<file path="src/rtl/ifu_pkg.sv">
`default_nettype none
// ============================================================================
// Module  : ifu_pkg
// Purpose : Shared types and constants for the instruction fetch unit:
//           fetch FSM state encoding, word size, default NOP word, fetch
//           timer width and a word-alignment helper.
// Revision: 1.0 - initial release
// ============================================================================
package ifu_pkg;

  typedef enum logic [0:0] {
    IDLE = 1'b0,
    REQ  = 1'b1
  } ifu_state_e;

  localparam int          WORD_BYTES  = 4;
  localparam logic [31:0] NOP_DEFAULT = 32'h0000_0000;

  // Wide enough for any FETCH_TIMEOUT in 1..255.
  localparam int          TIMER_W     = 8;

  function automatic logic is_word_aligned(input logic [31:0] addr);
    return (addr[1:0] == 2'b00);
  endfunction

endpackage
`default_nettype wire

</file>
<file path="src/rtl/instruction_fetch_unit_if.sv">
`default_nettype none
// ============================================================================
// Module  : instruction_fetch_unit_if
// Purpose : Instruction memory request/acknowledge bus.
// Ports   : Mem_Req  - fetch request (master -> memory)
//           Mem_Addr - fetch byte address, stable while Mem_Req=1
//           Mem_Ack  - read data valid (memory -> master)
//           Mem_Data - read data word
//           modport master: fetch unit side; modport slave: memory side.
// Revision: 1.0 - initial release
// ============================================================================
interface instruction_fetch_unit_if;

  logic        Mem_Req;
  logic [31:0] Mem_Addr;
  logic        Mem_Ack;
  logic [31:0] Mem_Data;

  modport master (
    output Mem_Req,
    output Mem_Addr,
    input  Mem_Ack,
    input  Mem_Data
  );

  modport slave (
    input  Mem_Req,
    input  Mem_Addr,
    output Mem_Ack,
    output Mem_Data
  );

endinterface
`default_nettype wire

</file>
<file path="src/rtl/ifu_pc_next.sv">
`default_nettype none
// ============================================================================
// Module  : ifu_pc_next
// Purpose : Combinational next-PC selection.
//           pc_select=0 -> ra_value
//           pc_select=1 -> pc + (inc_select ? branch_offset : WORD_BYTES)
//           Addition is 32-bit modulo.
// Ports   : pc, ra_value, branch_offset (in, 32), pc_select, inc_select
//           (in, 1), next_pc (out, 32).
// Revision: 1.0 - initial release
// ============================================================================
module ifu_pc_next
  import ifu_pkg::*;
(
  input  logic [31:0] pc,
  input  logic [31:0] ra_value,
  input  logic [31:0] branch_offset,
  input  logic        pc_select,
  input  logic        inc_select,
  output logic [31:0] next_pc
);

  logic [31:0] w_increment;

  always_comb begin
    w_increment = 32'(WORD_BYTES);
    if (inc_select) begin
      w_increment = branch_offset;
    end
    next_pc = ra_value;
    if (pc_select) begin
      next_pc = pc + w_increment;
    end
  end

endmodule
`default_nettype wire

</file>
<file path="src/rtl/instruction_fetch_unit.sv">
`default_nettype none
// ============================================================================
// Module  : instruction_fetch_unit
// Purpose : Owns PC, return-address (PC_Temp) and instruction register of
//           the multicycle core. Issues single word fetches over a req/ack
//           bus, times out stalled fetches and reports a sticky fault.
// Ports   : Clock, Reset (async, active-high)
//           PC_Enable, PC_Select, INC_Select, RA_Value, Branch_Offset
//             - PC update controls
//           IR_Enable - start a fetch at the current PC
//           mem       - instruction memory bus (master modport)
//           Instruction, PC, PC_Temp, Fetch_Busy, Fetch_Fault - status
// Config  : FETCH_ALIGN_CHECK_EN - when defined, a fetch from a PC that is
//           not word aligned is refused and raises Fetch_Fault.
// Revision: 1.0 - initial release
// ============================================================================
module instruction_fetch_unit
  import ifu_pkg::*;
#(
  parameter logic [31:0] RESET_PC      = 32'h0000_0000,
  parameter int          FETCH_TIMEOUT = 15,
  parameter logic [31:0] NOP_WORD      = NOP_DEFAULT
)
(
  input  logic                            Clock,
  input  logic                            Reset,
  input  logic                            PC_Enable,
  input  logic                            PC_Select,
  input  logic                            INC_Select,
  input  logic                            IR_Enable,
  input  logic [31:0]                     RA_Value,
  input  logic [31:0]                     Branch_Offset,
  instruction_fetch_unit_if.master        mem,
  output logic [31:0]                     Instruction,
  output logic [31:0]                     PC,
  output logic [31:0]                     PC_Temp,
  output logic                            Fetch_Busy,
  output logic                            Fetch_Fault
);

  // Timer value seen on the last waiting REQ cycle; the timeout fires on
  // the edge that would take the timer to FETCH_TIMEOUT.
  localparam logic [TIMER_W-1:0] TIMEOUT_LAST = TIMER_W'(FETCH_TIMEOUT - 1);

  ifu_state_e           state_q,    state_d;
  logic [TIMER_W-1:0]   timer_q,    timer_d;
  logic [31:0]          pc_q,       pc_d;
  logic [31:0]          pc_temp_q,  pc_temp_d;
  logic [31:0]          instr_q,    instr_d;
  logic [31:0]          mem_addr_q, mem_addr_d;
  logic                 mem_req_q,  mem_req_d;
  logic                 fault_q,    fault_d;

  logic [31:0]          w_next_pc;
  logic                 w_align_ok;

  ifu_pc_next u_pc_next (
    .pc            (pc_q),
    .ra_value      (RA_Value),
    .branch_offset (Branch_Offset),
    .pc_select     (PC_Select),
    .inc_select    (INC_Select),
    .next_pc       (w_next_pc)
  );

`ifdef FETCH_ALIGN_CHECK_EN
  assign w_align_ok = is_word_aligned(pc_q);
`else
  // Low address bits are passed through to memory untouched.
  assign w_align_ok = 1'b1;
`endif

  // --------------------------------------------------------------------------
  // State register
  // --------------------------------------------------------------------------
  always_ff @(posedge Clock or posedge Reset) begin
    if (Reset) begin
      state_q    <= IDLE;
      timer_q    <= '0;
      pc_q       <= RESET_PC;
      pc_temp_q  <= '0;
      instr_q    <= NOP_WORD;
      mem_addr_q <= '0;
      mem_req_q  <= 1'b0;
      fault_q    <= 1'b0;
    end else begin
      state_q    <= state_d;
      timer_q    <= timer_d;
      pc_q       <= pc_d;
      pc_temp_q  <= pc_temp_d;
      instr_q    <= instr_d;
      mem_addr_q <= mem_addr_d;
      mem_req_q  <= mem_req_d;
      fault_q    <= fault_d;
    end
  end

  // --------------------------------------------------------------------------
  // Next-state / datapath logic
  // --------------------------------------------------------------------------
  always_comb begin
    state_d    = state_q;
    timer_d    = timer_q;
    pc_d       = pc_q;
    pc_temp_d  = pc_temp_q;
    instr_d    = instr_q;
    mem_addr_d = mem_addr_q;
    mem_req_d  = mem_req_q;
    fault_d    = fault_q;

    // PC update is independent of the fetch FSM; the fetch address is
    // always taken from the pre-update pc_q.
    if (PC_Enable) begin
      pc_temp_d = pc_q;
      pc_d      = w_next_pc;
    end

    case (state_q)
      IDLE: begin
        if (IR_Enable) begin
          if (w_align_ok) begin
            mem_addr_d = pc_q;
            mem_req_d  = 1'b1;
            timer_d    = '0;
            state_d    = REQ;
          end else begin
            instr_d = NOP_WORD;
            fault_d = 1'b1;
          end
        end
      end

      REQ: begin
        // An ack on the timeout edge still delivers the data.
        if (mem.Mem_Ack) begin
          instr_d   = mem.Mem_Data;
          mem_req_d = 1'b0;
          state_d   = IDLE;
        end else if (timer_q == TIMEOUT_LAST) begin
          instr_d   = NOP_WORD;
          fault_d   = 1'b1;
          mem_req_d = 1'b0;
          state_d   = IDLE;
        end else begin
          timer_d = timer_q + TIMER_W'(1);
        end
      end

      default: begin
        state_d = IDLE;
      end
    endcase
  end

  assign mem.Mem_Req  = mem_req_q;
  assign mem.Mem_Addr = mem_addr_q;
  assign Instruction  = instr_q;
  assign PC           = pc_q;
  assign PC_Temp      = pc_temp_q;
  assign Fetch_Busy   = (state_q == REQ);
  assign Fetch_Fault  = fault_q;

endmodule
`default_nettype wire

</file>
<file path="src/flat_wrapper.sv">
// flat-port wrapper written by rule: the top's interface ports become plain ports
module instruction_fetch_unit_flat import ifu_pkg::*;
#(
  parameter logic [31:0] RESET_PC      = 32'h0000_0000,
  parameter int          FETCH_TIMEOUT = 15,
  parameter logic [31:0] NOP_WORD      = NOP_DEFAULT
)
  (Clock, Reset, PC_Enable, PC_Select, INC_Select, IR_Enable, RA_Value, Branch_Offset, Instruction, PC, PC_Temp, Fetch_Busy, Fetch_Fault, mem_Mem_Req, mem_Mem_Addr, mem_Mem_Ack, mem_Mem_Data);
  instruction_fetch_unit_if mem_i ();
  input  logic Clock;
  input  logic Reset;
  input  logic PC_Enable;
  input  logic PC_Select;
  input  logic INC_Select;
  input  logic IR_Enable;
  input  logic [31:0] RA_Value;
  input  logic [31:0] Branch_Offset;
  output logic [31:0] Instruction;
  output logic [31:0] PC;
  output logic [31:0] PC_Temp;
  output logic Fetch_Busy;
  output logic Fetch_Fault;
  output wire logic [$bits(mem_i.Mem_Req)-1:0] mem_Mem_Req;
  output wire logic [$bits(mem_i.Mem_Addr)-1:0] mem_Mem_Addr;
  input wire logic [$bits(mem_i.Mem_Ack)-1:0] mem_Mem_Ack;
  input wire logic [$bits(mem_i.Mem_Data)-1:0] mem_Mem_Data;
  assign mem_Mem_Req = mem_i.Mem_Req;
  assign mem_Mem_Addr = mem_i.Mem_Addr;
  assign mem_i.Mem_Ack = mem_Mem_Ack;
  assign mem_i.Mem_Data = mem_Mem_Data;
  instruction_fetch_unit #(.RESET_PC(RESET_PC), .FETCH_TIMEOUT(FETCH_TIMEOUT), .NOP_WORD(NOP_WORD)) u_core (.Clock(Clock), .Reset(Reset), .PC_Enable(PC_Enable), .PC_Select(PC_Select), .INC_Select(INC_Select), .IR_Enable(IR_Enable), .RA_Value(RA_Value), .Branch_Offset(Branch_Offset), .mem(mem_i), .Instruction(Instruction), .PC(PC), .PC_Temp(PC_Temp), .Fetch_Busy(Fetch_Busy), .Fetch_Fault(Fetch_Fault));
endmodule
</file>
<file path="config.mk">
export PLATFORM = asap7
export DESIGN_NAME = instruction_fetch_unit_flat
export DESIGN_NICKNAME = d
export VERILOG_FILES = /design/src/rtl/ifu_pkg.sv /design/src/rtl/instruction_fetch_unit_if.sv /design/src/rtl/ifu_pc_next.sv /design/src/rtl/instruction_fetch_unit.sv /design/src/flat_wrapper.sv
export SDC_FILE = /design/constraint.sdc
export NUM_CORES = 1
export LEC_CHECK = 0
export ABC_CLOCK_PERIOD_IN_PS = 390
export BUFFER_PORTS_ARGS = -buffer_cell BUFx4_ASAP7_75t_R
export CORE_MARGIN = 1.2
export CORE_UTILIZATION = 31
export CORNER = BC
export DETAILED_ROUTE_END_ITERATION = 8
export GPL_TIMING_DRIVEN = 0
export PLACE_DENSITY = 0.55
export REMOVE_ABC_BUFFERS = 1
export SLEW_MARGIN = 20
export SYNTH_ARGS = -nofsm -noshare
export SYNTH_HDL_FRONTEND = slang
export SYNTH_SLANG_ARGS = --single-unit
</file>
<file path="constraint.sdc">
# times in ps, capacitances in fF
create_clock -name Clock -period 390 [get_ports Clock]
set_input_delay 58.5 -clock Clock [delete_from_list [all_inputs] [get_ports Clock]]
set_output_delay 58.5 -clock Clock [all_outputs]
set_load 2 [all_outputs]
</file>
# After elaboration in Yosys (flattened, before gate mapping)
# Index checks and enable logic that the tools add are counted.
word_totals:
  latch_bits: 0
  output_inout_bits: 131
  mem_bits_ro: 0
  regBits: 139
  mem_count: 0
  mem_bits_rw: 0
  input_bits: 103
op_classes:
  n_mul: 0
  addsub: 2
  n_shift: 0
  reduce_logical: 5
  magnitude_cmp: 0
  n_mux: 20
  n_eq_ne: 6
  bitwise_logic: 1
  div: 0
op_table:
  columns: ["operator", "count"]
  rows:
  - ["$mux 32", 5]
  - ["$add 32x32->32", 1]
  - ["$mux 8", 3]
  - ["$pmux 8 s2", 1]
  - ["$mux 1", 9]
  - ["$add 8x1->8 const B", 1]
  - ["$eq 8x4->1 const B", 1]
  - ["$ne 2x2->1 const B", 4]
  - ["$reduce_and 2->1", 3]
  - ["$reduce_and 3->1", 2]
  - ["$pmux 1 s2", 2]
  - ["$ne 3x3->1 const B", 1]
  - ["$not 1->1", 1]

# Depth between registers and ports, before layout
# Gate-level depths: netlist (run 1).
logic_depth:
  depth_word: 4
  ltp_mapped: 16
  depth_no_buf: 12

# By module
# A second synthesis (run 1) with hierarchy kept.
unflattened:
  cells_unflattened: 1288
  hier_area_um2: 161.474
by_module_without_submodules:
  columns: ["module", "area_per_inst_um2", "n_inst", "cells_per_inst"]
  rows:
  - ["instruction_fetch_unit", 88.880, 1, 610]
  - ["ifu_pc_next", 72.594, 1, 678]

# Worst setup path before layout (run 1)
# OpenSTA, ideal clock, no wires.
synth_timing:
  kind: "input-to-reg"
  startpoint: "in INC_Select"
  endpoint: "reg u_core.pc_q[30], in the netlist u_core.PC[30]"
  path_slack_ps: -26.5
  stages: 16
  setup_time_ps: 14.7
  arrival_ps: 401.8
  cell_sequence: "BUFx3 -> BUFx2 -> BUFx2 -> BUFx2 -> BUFx2 -> NAND2x1 -> FAx1 -> INVx1 -> OA21x2 -> AOI221x1 -> AND2x2 -> OA222x2 -> AND3x2 -> OR3x1 -> AND5x1 -> OA22x2"
synth_between:
  elab_chain_len: 3
synth_rtl:
  columns: ["item", "line_no", "rtl"]
  rows:
  - ["start, declared", "flat_wrapper.sv:14", "input logic INC_Select;"]
  - ["$mux 32", "ifu_pc_next.sv:27", "if (inc_select) begin"]
  - ["$add 32x32->32", "ifu_pc_next.sv:32", "next_pc = pc + w_increment;"]
  - ["$mux 32", "ifu_pc_next.sv:31", "if (pc_select) begin"]
  - ["end signal, assigned", "instruction_fetch_unit.sv:89", "pc_q <= pc_d;"]
  - ["end, declared", "instruction_fetch_unit.sv:47", "logic [31:0] pc_q, pc_d;"]
# Every way passes these cells.
# A chain may end at the register's enable or synchronous reset.

# Final worst setup path (run 1)
# Ends and elaborated chain as after synthesis.

==> results of run 1 <==
## power groups by stage
| stage | Clock, mW | Combinational [mW] | Sequential, mW |
|---|---|---|---|
| final | 0.540 | 1.20 | 0.773 |
| after global routing | 0.575 | 1.25 | 0.782 |
| after CTS | 0.554 | 1.20 | 0.774 |
| after detailed placement | 0 | 1.20 | 0.784 |
| after global placement | 0 | 1.19 | 0.792 |
| after floorplan | 0 | 0.806 | 0.778 |
## Yosys cell counts (all sizes together) (26+ instances only)
cell type  instances
AND2              78
AND3              39
AO21              58
AO32              49
BUF               75
DFFASRHQN        139
INV              150
NAND2             93
OA21              93
OA211             35
OAI21             26
XNOR2             47
## metal layers
layer  vias to the layer above  routed length, um  global-route usage, %
M1                        4124                  -                      -
M5                           0                174                   2.99
M3                         550               1660                   14.3
M7                           -                  0                      0
M2                        6156               1540                   18.6
M4                         132                340                   3.60
M6                           0                  0                      0
## critical path, delay by kind of cell
kind                       cells  cell delay [ps]
buffers and inverters          2               62
and+or+nand+nor                5              138
AOI/OAI and AO/OA              5              105
adders and majority gates      1               17
## flip-flops by register name (all words and copies together) (netlist names)
| register | flops |
|---|---|
| u_core.mem.Mem_Req | 1 |
| u_core.PC_Temp | 32 |
| u_core.mem.Mem_Addr | 32 |
| u_core.Fetch_Fault | 1 |
| u_core.Instruction | 32 |
| u_core.PC | 32 |
| u_core.timer_q | 8 |
| u_core.Fetch_Busy | 1 |
## cells in the final DEF (no fill, tap or decap), drive strengths merged, types with 5 or more instances in the layout
cell and count:
AND2 78, AND3 39, AND4 13, AO21 58, AO22 17, AO221 7, AO32 49, AOI21 9
AOI211 5, AOI22 6, BUF 259, DFFASRHQN 139, INV 162, NAND2 93, NAND3 5, NOR2 21
OA21 93, OA211 35, OA22 13, OA222 5, OAI21 26, OR2 14, OR3 18, TIEHI 139
XNOR2 47, XOR2 7
## final timing paths
kind	from	end
worst max-delay path	INC_Select	u_core.PC[30]$_DFFE_PP0P_
worst min-delay path	RA_Value[25]	u_core.PC[25]$_DFFE_PP0P_
worst max register to register	u_core.PC[0]$_DFFE_PP0P_	u_core.PC[30]$_DFFE_PP0P_
worst min register to register	u_core.Fetch_Fault$_DFFE_PP0P_	u_core.Fetch_Fault$_DFFE_PP0P_
max in group asynchronous	Reset	u_core.PC_Temp[7]$_DFFE_PP0P_
min in group asynchronous	Reset	u_core.mem.Mem_Addr[27]$_DFFE_PP0P_
## area by class of cell
type                            instances  area (um^2)  area share, %
Clock buffer                           18         3.54           2.01
Tap cell                              156         4.55           2.58
Clock inverter                         14         1.76          0.999
Inverter                              150         6.71           3.80
Tie cell                              139         6.08           3.44
Multi-Input combinational cell        688         75.1           42.5
Sequential cell                       139         52.7           29.8
Timing Repair Buffer                  241         26.1           14.8
## logic make-up (layout without fill, tap and decap cells)
family / after synthesis / in the layout
other: 1 / 139
xor gates and xnor gates: 54 / 54
adders and majority gates: 5 / 5
buffers and inverters: 225 / 423
AOI/OAI and AO/OA: 338 / 338
DFF: 139 / 139
and+or+nand+nor: 291 / 291
## per-stage QoR
step	util (%)	hold slack (ps)
after floorplan	-	35.8
after global routing	39.5	2.96
final	39.5	11.4
after CTS	39.3	4.59
after global placement	37.8	37.6
after detailed placement	38.1	38.2
## repair_timing
| item | in CTS | in global routing |
|---|---|---|
| endpoints found under the setup margin | 0 | 1 |
| hold endpoints to repair | 12 | 0 |
| setup buffers | 0 | 0 |
| hold buffers | 1 | 0 |
| resized for setup | 0 | 1 |
==> results.py, run 1 <==
metrics = {
    "critical_path": {
        "cp_cell_sequence": "BUFx4, AND2x4, NAND2x1, FAx1, INVx1, OA21x2, AOI221x1, AND2x2, OA222x2, AND3x2, OAI21x1, AND5x1, OA22x2",
        "required_ps": 438,
        "worstSetupStartpointType": "input port",
        "max_stage_delay_ps": 46,
        "critPathSlowestCell": "AND2x4",
        "worst-r2r-cell-count": 12,
        "r2r_setup_slack_ps": 55,
        "cp_max_fo": 111,
        "cp-end-kind": "register",
        "critPathKind": "input port to register",
        "crit_arrival_ps": 427,
    },
    "logic_synthesis": {
        "synth-seq-area-share_pct": 37.6,
        "postSynth.asyncResetShare_pct": 100,
        "synthXorXnorAreaFrac_pct": 6.23,
        "synth.distinct_cells": 47,
        "ys.flop_type": "DFFASRHQNx1",
        "synth_comb_area_leader": "compound AO/OA/AOI/OAI gates",
        "synth-compound-area-share_pct": 27.9,
        "synthSimpleGateAreaFrac_pct": 18.8,
        "synth.avg_cell_area_um2": 0.133,
        "syn_inst": 1053,
        "synthesis.area_um2": 140,
        "ys_top_cells_by_area": "DFFASRHQNx1 38%, OA21x2 6.8%, NAND2x1 5.8%",
        "synth_top_area_share_pct": 37.6,
        "yosys_warnings": 1,
        "ys_seq_elements": 139,
        "synth_fa_ha_area_share_pct": 0.520,
        "yosys.area.top_type": "DFFASRHQNx1",
    },
    "sta": {
        "finalHoldViolCount": 0,
        "rsz0062_at_grt": "no",
        "tightestPinTransition_ps": 236,
        "final-setup-viol-count": 0,
        "timing.final.crit_share_pct": 97.0,
        "setup-tns-final_ps": 0,
        "relSlewSlack_pct": 26.3,
        "drv_slew": 0,
        "fin_ws_ps": 11.8,
        "fin_skew_ps": 8.13,
        "min_period_ps": 378,
        "fmax_mhz": 2640,
    },
    "place": {
        "gp_congestion": 0.533,
        "dp_hpwl_um": 2760,
        "dpl_worst_slack_ps": -43.4,
        "placed_area_um2": 170,
        "dp_cells": 1510,
        "io_buffer_count": 233,
    },
    "drt": {
        "num_vias": 11000,
        "ant_nets": 0,
        "firstDrtPassIters": 4,
        "post_drt_wl_per_cell_um": 2.41,
        "drcViolationCount": 0,
        "viasPerCell": 7.10,
        "drtIter0Drc": 258,
        "drt_wl_total_um": 3720,
    },
    "finish": {
        "fillers": 2283,
        "final_area_um2": 177,
        "area_growth_pct": 25.8,
        "num_antenna_cells": 0,
        "drive_gt1_share_pct": 42.2,
        "layoutNonFillerInstCount": 1545,
        "final_nets": 1480,
    },
    "clock_network": {
        "cts_max_path_buffers": 2,
        "clockRootBuffer": "BUFx4",
        "cts_tree": "built",
        "cts.clk_slew.worst_paths_ps": 12,
        "clock_sinks": 139,
        "htreeDepth": 4,
        "cts_buffers": 17,
        "insertion_delay_ps": 71,
    },
    "floorplan": {
        "die-area_um2": 560,
        "core_um2": 447,
        "die_x_um": 23.7,
        "num_rows": 78,
        "die_h_um": 23.7,
        "io_pins": 234,
        "start_util_pct": 31.4,
    },
    "pwr": {
        "p_seq_share_pct": 30.8,
        "p_int_mw": 1.60,
        "power_leakage_nw": 98.9,
        "p_clk_share_pct": 21.5,
        "p_per_area_nw_per_um2": 14200,
        "p_comb_share_pct": 47.7,
        "power_mw": 2.51,
        "vdd_drop_max_uv": 6070,
        "switchingPower_mw": 0.910,
        "p_sw_share_pct": 36.3,
    },
    "worst_hold_path": {
        "min_path_type": "input port to register",
        "holdPathStages": 3,
    },
    "global_routing": {
        "track_usage_pct": 7.99,
        "overflow": 0,
        "grt_pass1_wl_um": 5600,
        "grt_pass1_vias": 9948,
        "grt_max_degree": 112,
    },
    "job": {
        "max_cap_viol_count": 0,
    },
    "outcome": {
        "outcome": "finished, final reports clean",
    },
}
No activity file was read; power rests on OpenSTA's default activity.
==> run 2, diff against run 1 <==
--- a/config.mk
+++ b/config.mk
@@ -7,12 +7,14 @@
 export LEC_CHECK = 0
 export ABC_CLOCK_PERIOD_IN_PS = 390
 export BUFFER_PORTS_ARGS = -buffer_cell BUFx4_ASAP7_75t_R
+export CELL_PAD_IN_SITES_DETAIL_PLACEMENT = 0
+export CELL_PAD_IN_SITES_GLOBAL_PLACEMENT = 2
 export CORE_MARGIN = 1.2
 export CORE_UTILIZATION = 31
 export CORNER = BC
 export DETAILED_ROUTE_END_ITERATION = 8
 export GPL_TIMING_DRIVEN = 0
-export PLACE_DENSITY = 0.55
+export PLACE_DENSITY = 0.76
 export REMOVE_ABC_BUFFERS = 1
 export SLEW_MARGIN = 20
 export SYNTH_ARGS = -nofsm -noshare
==> run 2 against run 1 <==
  * Global-route usage is 0.17 points higher
  * Critical path depth is 1 higher
  * Via count is 0.29% lower
  * Total power is 1.5% higher
  * Wire length is 1.3% higher
  * Clock-buffer cell count is 4 higher
  * Cell area hardly changed
  * Clock power is 6.9% higher
  * Flip-flop and latch count stayed put
  * Non-clock buffer count stayed put
  * Setup slack better by 34 ps
  * Critical endpoint unchanged
==> results.py, run 2 (synthesis gave the netlist of run 1 again) <==
metrics = {
    "clock_network": {
        "cts_max_path_buffers": 2,
        "ctsResizeCount": 0,
        "clock_sinks": 139,
        "htreeDepth": 4,
        "clockRootBuffer": "BUFx4",
        "cts_tree": "built",
        "cts_buffers": 17,
        "insertion_delay_ps": 71,
        "cts.clk_slew.worst_paths_ps": 12,
        "postCtsSetupBuffers": 0,
    },
    "global_routing": {
        "overflow": 0,
        "grt_use_m4_pct": 4.16,
        "grt_pass1_wl_um": 5700,
        "busiest_layer": "M2",
        "grtUsagem2_pct": 19.2,
        "gr-usage-m3_pct": 14.4,
        "grt_pass1_vias": 10100,
        "grt_max_degree": 112,
        "track_usage_pct": 8.15,
    },
    "worst_hold_path": {
        "min_path_type": "input port to register",
        "holdPathStages": 2,
        "hp-start": "RA_Value[18]",
        "hold_end": "u_core.PC[18]$_DFFE_PP0P_",
    },
    "sta": {
        "fmax_mhz": 2900,
        "fin_ws_ps": 45.7,
        "hold_slack_ps": 10.6,
        "setup-tns-final_ps": 0,
        "relSlewSlack_pct": 20.5,
        "fin_skew_ps": 7.77,
        "final-setup-viol-count": 0,
        "rsz0062_at_grt": "no",
        "drv_slew": 0,
        "tightestPinTransition_ps": 254,
        "timing.final.crit_share_pct": 88.3,
        "min_period_ps": 344,
        "finalHoldViolCount": 0,
    },
    "finish": {
        "area_growth_pct": 25.9,
        "multi_input_area_um2": 75.0,
        "final_nets": 1480,
        "num_antenna_cells": 0,
        "drive_gt1_share_pct": 42.2,
        "layoutNonFillerInstCount": 1545,
        "final_common_cell": "BUFx4",
        "fillers": 2296,
        "regArea_um2": 52.7,
        "final_cell_mix": "234 x BUFx4, 141 x INVx1, 139 x DFFASRHQNx1, 139 x TIEHIx1, 93 x OA21x2",
    },
    "critical_path": {
        "r2r-start": "u_core.PC[0]$_DFFE_PP0P_",
        "r2r_setup_slack_ps": 56,
        "critical-path-top-delay-family": "simple AND/OR/NAND/NOR gates",
        "crit_path_frequent_cell": "AND2x2",
        "path_buf_inv": 3,
        "cp_cell_sequence": "BUFx4, BUFx16f, AND2x2, NAND2x1, FAx1, INVx1, OA21x2, AOI221x1, AND2x2, OA222x2, AND3x2, OAI21x1, AND5x1, OA22x2",
        "cp_max_fo": 53,
        "worst-r2r-cell-count": 12,
        "critPathSlowestCell": "AND2x2",
        "required_ps": 439,
        "reg2reg_to": "u_core.PC[30]$_DFFE_PP0P_",
        "crit_start": "INC_Select",
        "max_stage_delay_ps": 37,
        "critPathKind": "input port to register",
        "worstSetupStartpointType": "input port",
        "crit_arrival_ps": 393,
        "cp-end-kind": "register",
    },
    "place": {
        "dpl_worst_slack_ps": -45.3,
        "dp_cells": 1510,
        "gp_congestion": 0.533,
        "io_buffer_count": 233,
        "dp_hpwl_um": 2770,
    },
    "floorplan": {
        "num_rows": 78,
        "die_x_um": 23.7,
        "core_um2": 447,
        "die_h_um": 23.7,
        "start_util_pct": 31.4,
        "io_pins": 234,
        "die-area_um2": 560,
    },
    "pwr": {
        "vdd_drop_max_uv": 5400,
        "p_per_area_nw_per_um2": 14400,
        "power_leakage_nw": 99.2,
        "power_mw": 2.55,
    },
    "outcome": {
        "outcome": "finished, final reports clean",
    },
    "drt": {
        "num_vias": 10900,
        "viasPerCell": 7.07,
        "drt_wl_total_um": 3770,
        "drtIter0Drc": 227,
        "post_drt_wl_per_cell_um": 2.44,
        "ant_nets": 0,
        "firstDrtPassIters": 4,
        "drcViolationCount": 0,
    },
    "job": {
        "max_cap_viol_count": 0,
    },
}
[run 2: cell count changes in the layout (fill, tap and decap cells not counted)]
cell,previous run,this run
AND2x2,76,77
AND2x4,2,1
BUFx12,0,3
BUFx2,1,2
CKINVDCx5p33,0,1
CKINVDCx6p67,2,0
INVx3,5,3
INVx4,3,2
[run 2: worst max path at each step]
stage | depth (start not counted) | slack (ps) | to
floorplan | 1 | 72 | u_core.Fetch_Busy$_DFF_PP0_
global placement | 2 | -53 | u_core.mem.Mem_Addr[8]$_DFFE_PP0P_
detailed placement | 13 | -45 | u_core.PC[30]$_DFFE_PP0P_
CTS | 13 | 22 | u_core.PC[30]$_DFFE_PP0P_
global route | 12 | 44 | u_core.PC[30]$_DFFE_PP0P_
finish | 14 | 46 | u_core.PC[30]$_DFFE_PP0P_
[run 2: per-layer routing]
layer / share of wire, % / wire, um
M7: 0 / 0
M6: 0 / 0
M5: 4.5 / 171
M4: 9.5 / 358
M3: 44 / 1650
M2: 42 / 1590
[run 2: final cells by class]
class / count / share of cell area (%)
Timing Repair Buffer: 241 / 14.8
Tap cell: 156 / 2.58
Clock buffer: 22 / 2.44
Sequential cell: 139 / 29.8
Clock inverter: 10 / 0.652
Tie cell: 139 / 3.44
Multi-Input combinational cell: 688 / 42.5
Inverter: 150 / 3.80
[run 2: per-stage QoR]
step / utilization [%] / area [um^2]
2_1_floorplan: - / 140
3_3_place_gp: 37.8 / 169
3_5_place_dp: 38.1 / 170
4_1_cts: 39.4 / 176
5_1_grt: 39.5 / 177
6_report: 39.5 / 177
[run 2: repair_timing]
action | CTS | global route
hold endpoints to repair | 0 | 9
hold buffers | 0 | 1
setup endpoints to repair | 0 | 0
[run 2: worst register-to-register path, stage delays in order (launching register included)]
cell and delay (ps):
DFFASRHQNx1 48, INVx1 25, NAND2x1 13, FAx1 17, INVx1 18, OA21x2 22
AOI221x1 25, AND2x2 21, OA222x2 34, AND3x2 37, OR3x1 14, AND5x1 29
OA22x2 18
[run 2: report_power, final]
part / switching (mW) / internal (mW) / leakage [nW]
sequential: 0.111 / 0.661 / 16.7
clock: 0.249 / 0.328 / 4.82
combinational: 0.542 / 0.657 / 77.7
==> run 3, diff against run 2 <==
--- a/config.mk
+++ b/config.mk
@@ -14,7 +14,7 @@
 export CORNER = BC
 export DETAILED_ROUTE_END_ITERATION = 8
 export GPL_TIMING_DRIVEN = 0
-export PLACE_DENSITY = 0.76
+export PLACE_DENSITY_LB_ADDON = 0.1
 export REMOVE_ABC_BUFFERS = 1
 export SLEW_MARGIN = 20
 export SYNTH_ARGS = -nofsm -noshare
==> run 3 against run 2 <==
  * Register-to-register slack about the same
  * Cell area rose by 0.59%
  * Clock power shrank 4.7%
  * Clock-buffer cell count decreased by 2
==> results.py, run 3 (synthesis gave the netlist of run 1 again) <==
metrics = {
    "outcome": {
        "outcome": "finished, final reports clean",
    },
    "clock_network": {
        "cts.clk_slew.worst_paths_ps": 12,
        "htreeDepth": 4,
        "clock_sinks": 139,
        "clockRootBuffer": "BUFx4",
        "cts_max_path_buffers": 2,
        "cts_tree": "built",
        "insertion_delay_ps": 68,
        "hold_buffers": 0,
        "cts_buffers": 17,
    },
    "finish": {
        "finish.utilization_pct": 39.8,
        "layoutNonFillerInstCount": 1553,
        "area_growth_pct": 26.7,
        "final_common_cell": "BUFx4",
        "drive_gt1_share_pct": 42.5,
        "final_cell_mix": "234 x BUFx4, 141 x INVx1, 139 x DFFASRHQNx1, 139 x TIEHIx1, 93 x OA21x2",
        "num_antenna_cells": 0,
        "final_nets": 1489,
    },
    "place": {
        "io_buffer_count": 233,
        "dp_hpwl_um": 2800,
        "gp_congestion": 0.545,
        "dp_cells": 1510,
    },
    "global_routing": {
        "grt_max_degree": 112,
        "grt_use_m4_pct": 3.63,
        "grtUsagem2_pct": 19.8,
        "overflow": 0,
        "grt_pass1_wl_um": 5720,
        "grt_pass1_vias": 9894,
        "track_usage_pct": 8.25,
        "gr-usage-m3_pct": 14.3,
        "busiest_layer": "M2",
    },
    "critical_path": {
        "cp_max_fo": 58,
        "cp_cell_sequence": "BUFx4, BUFx16f, AND2x4, NAND2x1, FAx1, INVx1, OA21x2, AOI221x1, AND2x2, OA222x2, AND3x2, OAI21x1, AND5x1, OA22x2",
        "crit_arrival_ps": 436,
        "required_ps": 438,
        "path_buf_inv": 3,
        "cp-end-kind": "register",
        "critPathKind": "input port to register",
        "worstSetupStartpointType": "input port",
        "critPathSlowestCell": "BUFx16f",
        "max_stage_delay_ps": 41,
        "critical-path-top-delay-family": "simple AND/OR/NAND/NOR gates",
    },
    "drt": {
        "firstDrtPassIters": 4,
        "num_vias": 11000,
        "drt_wl_total_um": 3890,
        "drcViolationCount": 0,
        "post_drt_wl_per_cell_um": 2.51,
        "viasPerCell": 7.11,
        "drtIter0Drc": 242,
        "ant_nets": 0,
    },
    "sta": {
        "timing.final.crit_share_pct": 99.3,
        "relSlewSlack_pct": 44.4,
        "rsz0062_at_grt": "no",
        "min_period_ps": 387,
        "fin_skew_ps": 5.32,
        "finalHoldViolCount": 0,
        "setup-tns-final_ps": 0,
        "drv_slew": 0,
        "tightestPinTransition_ps": 178,
        "hold_slack_ps": 7.29,
        "final-setup-viol-count": 0,
        "fmax_mhz": 2580,
    },
    "floorplan": {
        "core_um2": 447,
        "die_h_um": 23.7,
        "start_util_pct": 31.4,
        "io_pins": 234,
        "num_rows": 78,
        "die_x_um": 23.7,
        "die-area_um2": 560,
    },
    "pwr": {
        "vdd_drop_max_uv": 4410,
        "power_leakage_nw": 100,
        "p_per_area_nw_per_um2": 14200,
    },
    "job": {
        "max_cap_viol_count": 0,
    },
    "worst_hold_path": {
        "min_path_type": "input port to async pin",
    },
}
-- run 3: cell count changes in the layout (fill, tap and decap cells not counted), sizes merged --
cell  change
BUF       +7
INV       +1
-- run 3: final timing paths --
check	startpoint	endpoint	slack (ps)	depth (start not counted)
max	INC_Select	u_core.PC[30]$_DFFE_PP0P_	3	14
min in group Clock	RA_Value[6]	u_core.PC[6]$_DFFE_PP0P_	11	3
min	Reset	u_core.PC[23]$_DFFE_PP0P_	7	2
max in group asynchronous	Reset	u_core.mem.Mem_Addr[6]$_DFFE_PP0P_	294	4
min reg2reg	u_core.Fetch_Fault$_DFFE_PP0P_	u_core.Fetch_Fault$_DFFE_PP0P_	37	1
max reg2reg	u_core.PC[0]$_DFFE_PP0P_	u_core.PC[30]$_DFFE_PP0P_	57	12
-- run 3: area by class of cell --
cell class	instances	area, um^2
repair buffers	250	27.4
clock buffers	20	3.91
multi-input cells	688	75.1
flip-flops and latches	139	52.7
fillers	2357	269
well taps	156	4.55
tie cells	139	6.08
inverters	150	6.71
clock inverters	11	1.25
-- run 3: repair_timing --
action | 4_1_cts | 5_1_grt
setup buffers | 0 | 6
setup endpoints to repair | 0 | 9
resized for setup | 0 | 1
-- run 3: per-stage QoR --
step / setup WS (ps) / total power, mW / instance area [um^2]
2_1_floorplan: 72.0 / 1.58 / 140
3_3_place_gp: -57.2 / 1.99 / 169
3_5_place_dp: -34.1 / 1.99 / 170
4_1_cts: 34.1 / 2.55 / 176
5_1_grt: 2.36 / 2.63 / 178
6_report: 2.60 / 2.53 / 178
-- run 3: per-layer routing --
| layer | vias up | wire length [um] |
|---|---|---|
| M3 | 508 | 1700 |
| M4 | 144 | 319 |
| M6 | 0 | 0 |
| M7 | - | 0 |
| M5 | 0 | 190 |
| M1 | 4139 | - |
| M2 | 6246 | 1680 |
-- run 3: where the power goes --
| group | leakage (nW) | switching, mW | internal [mW] |
|---|---|---|---|
| clock network | 4.51 | 0.250 | 0.300 |
| registers | 16.7 | 0.110 | 0.661 |
| logic | 78.9 | 0.545 | 0.659 |
| total | 100 | 0.905 | 1.62 |
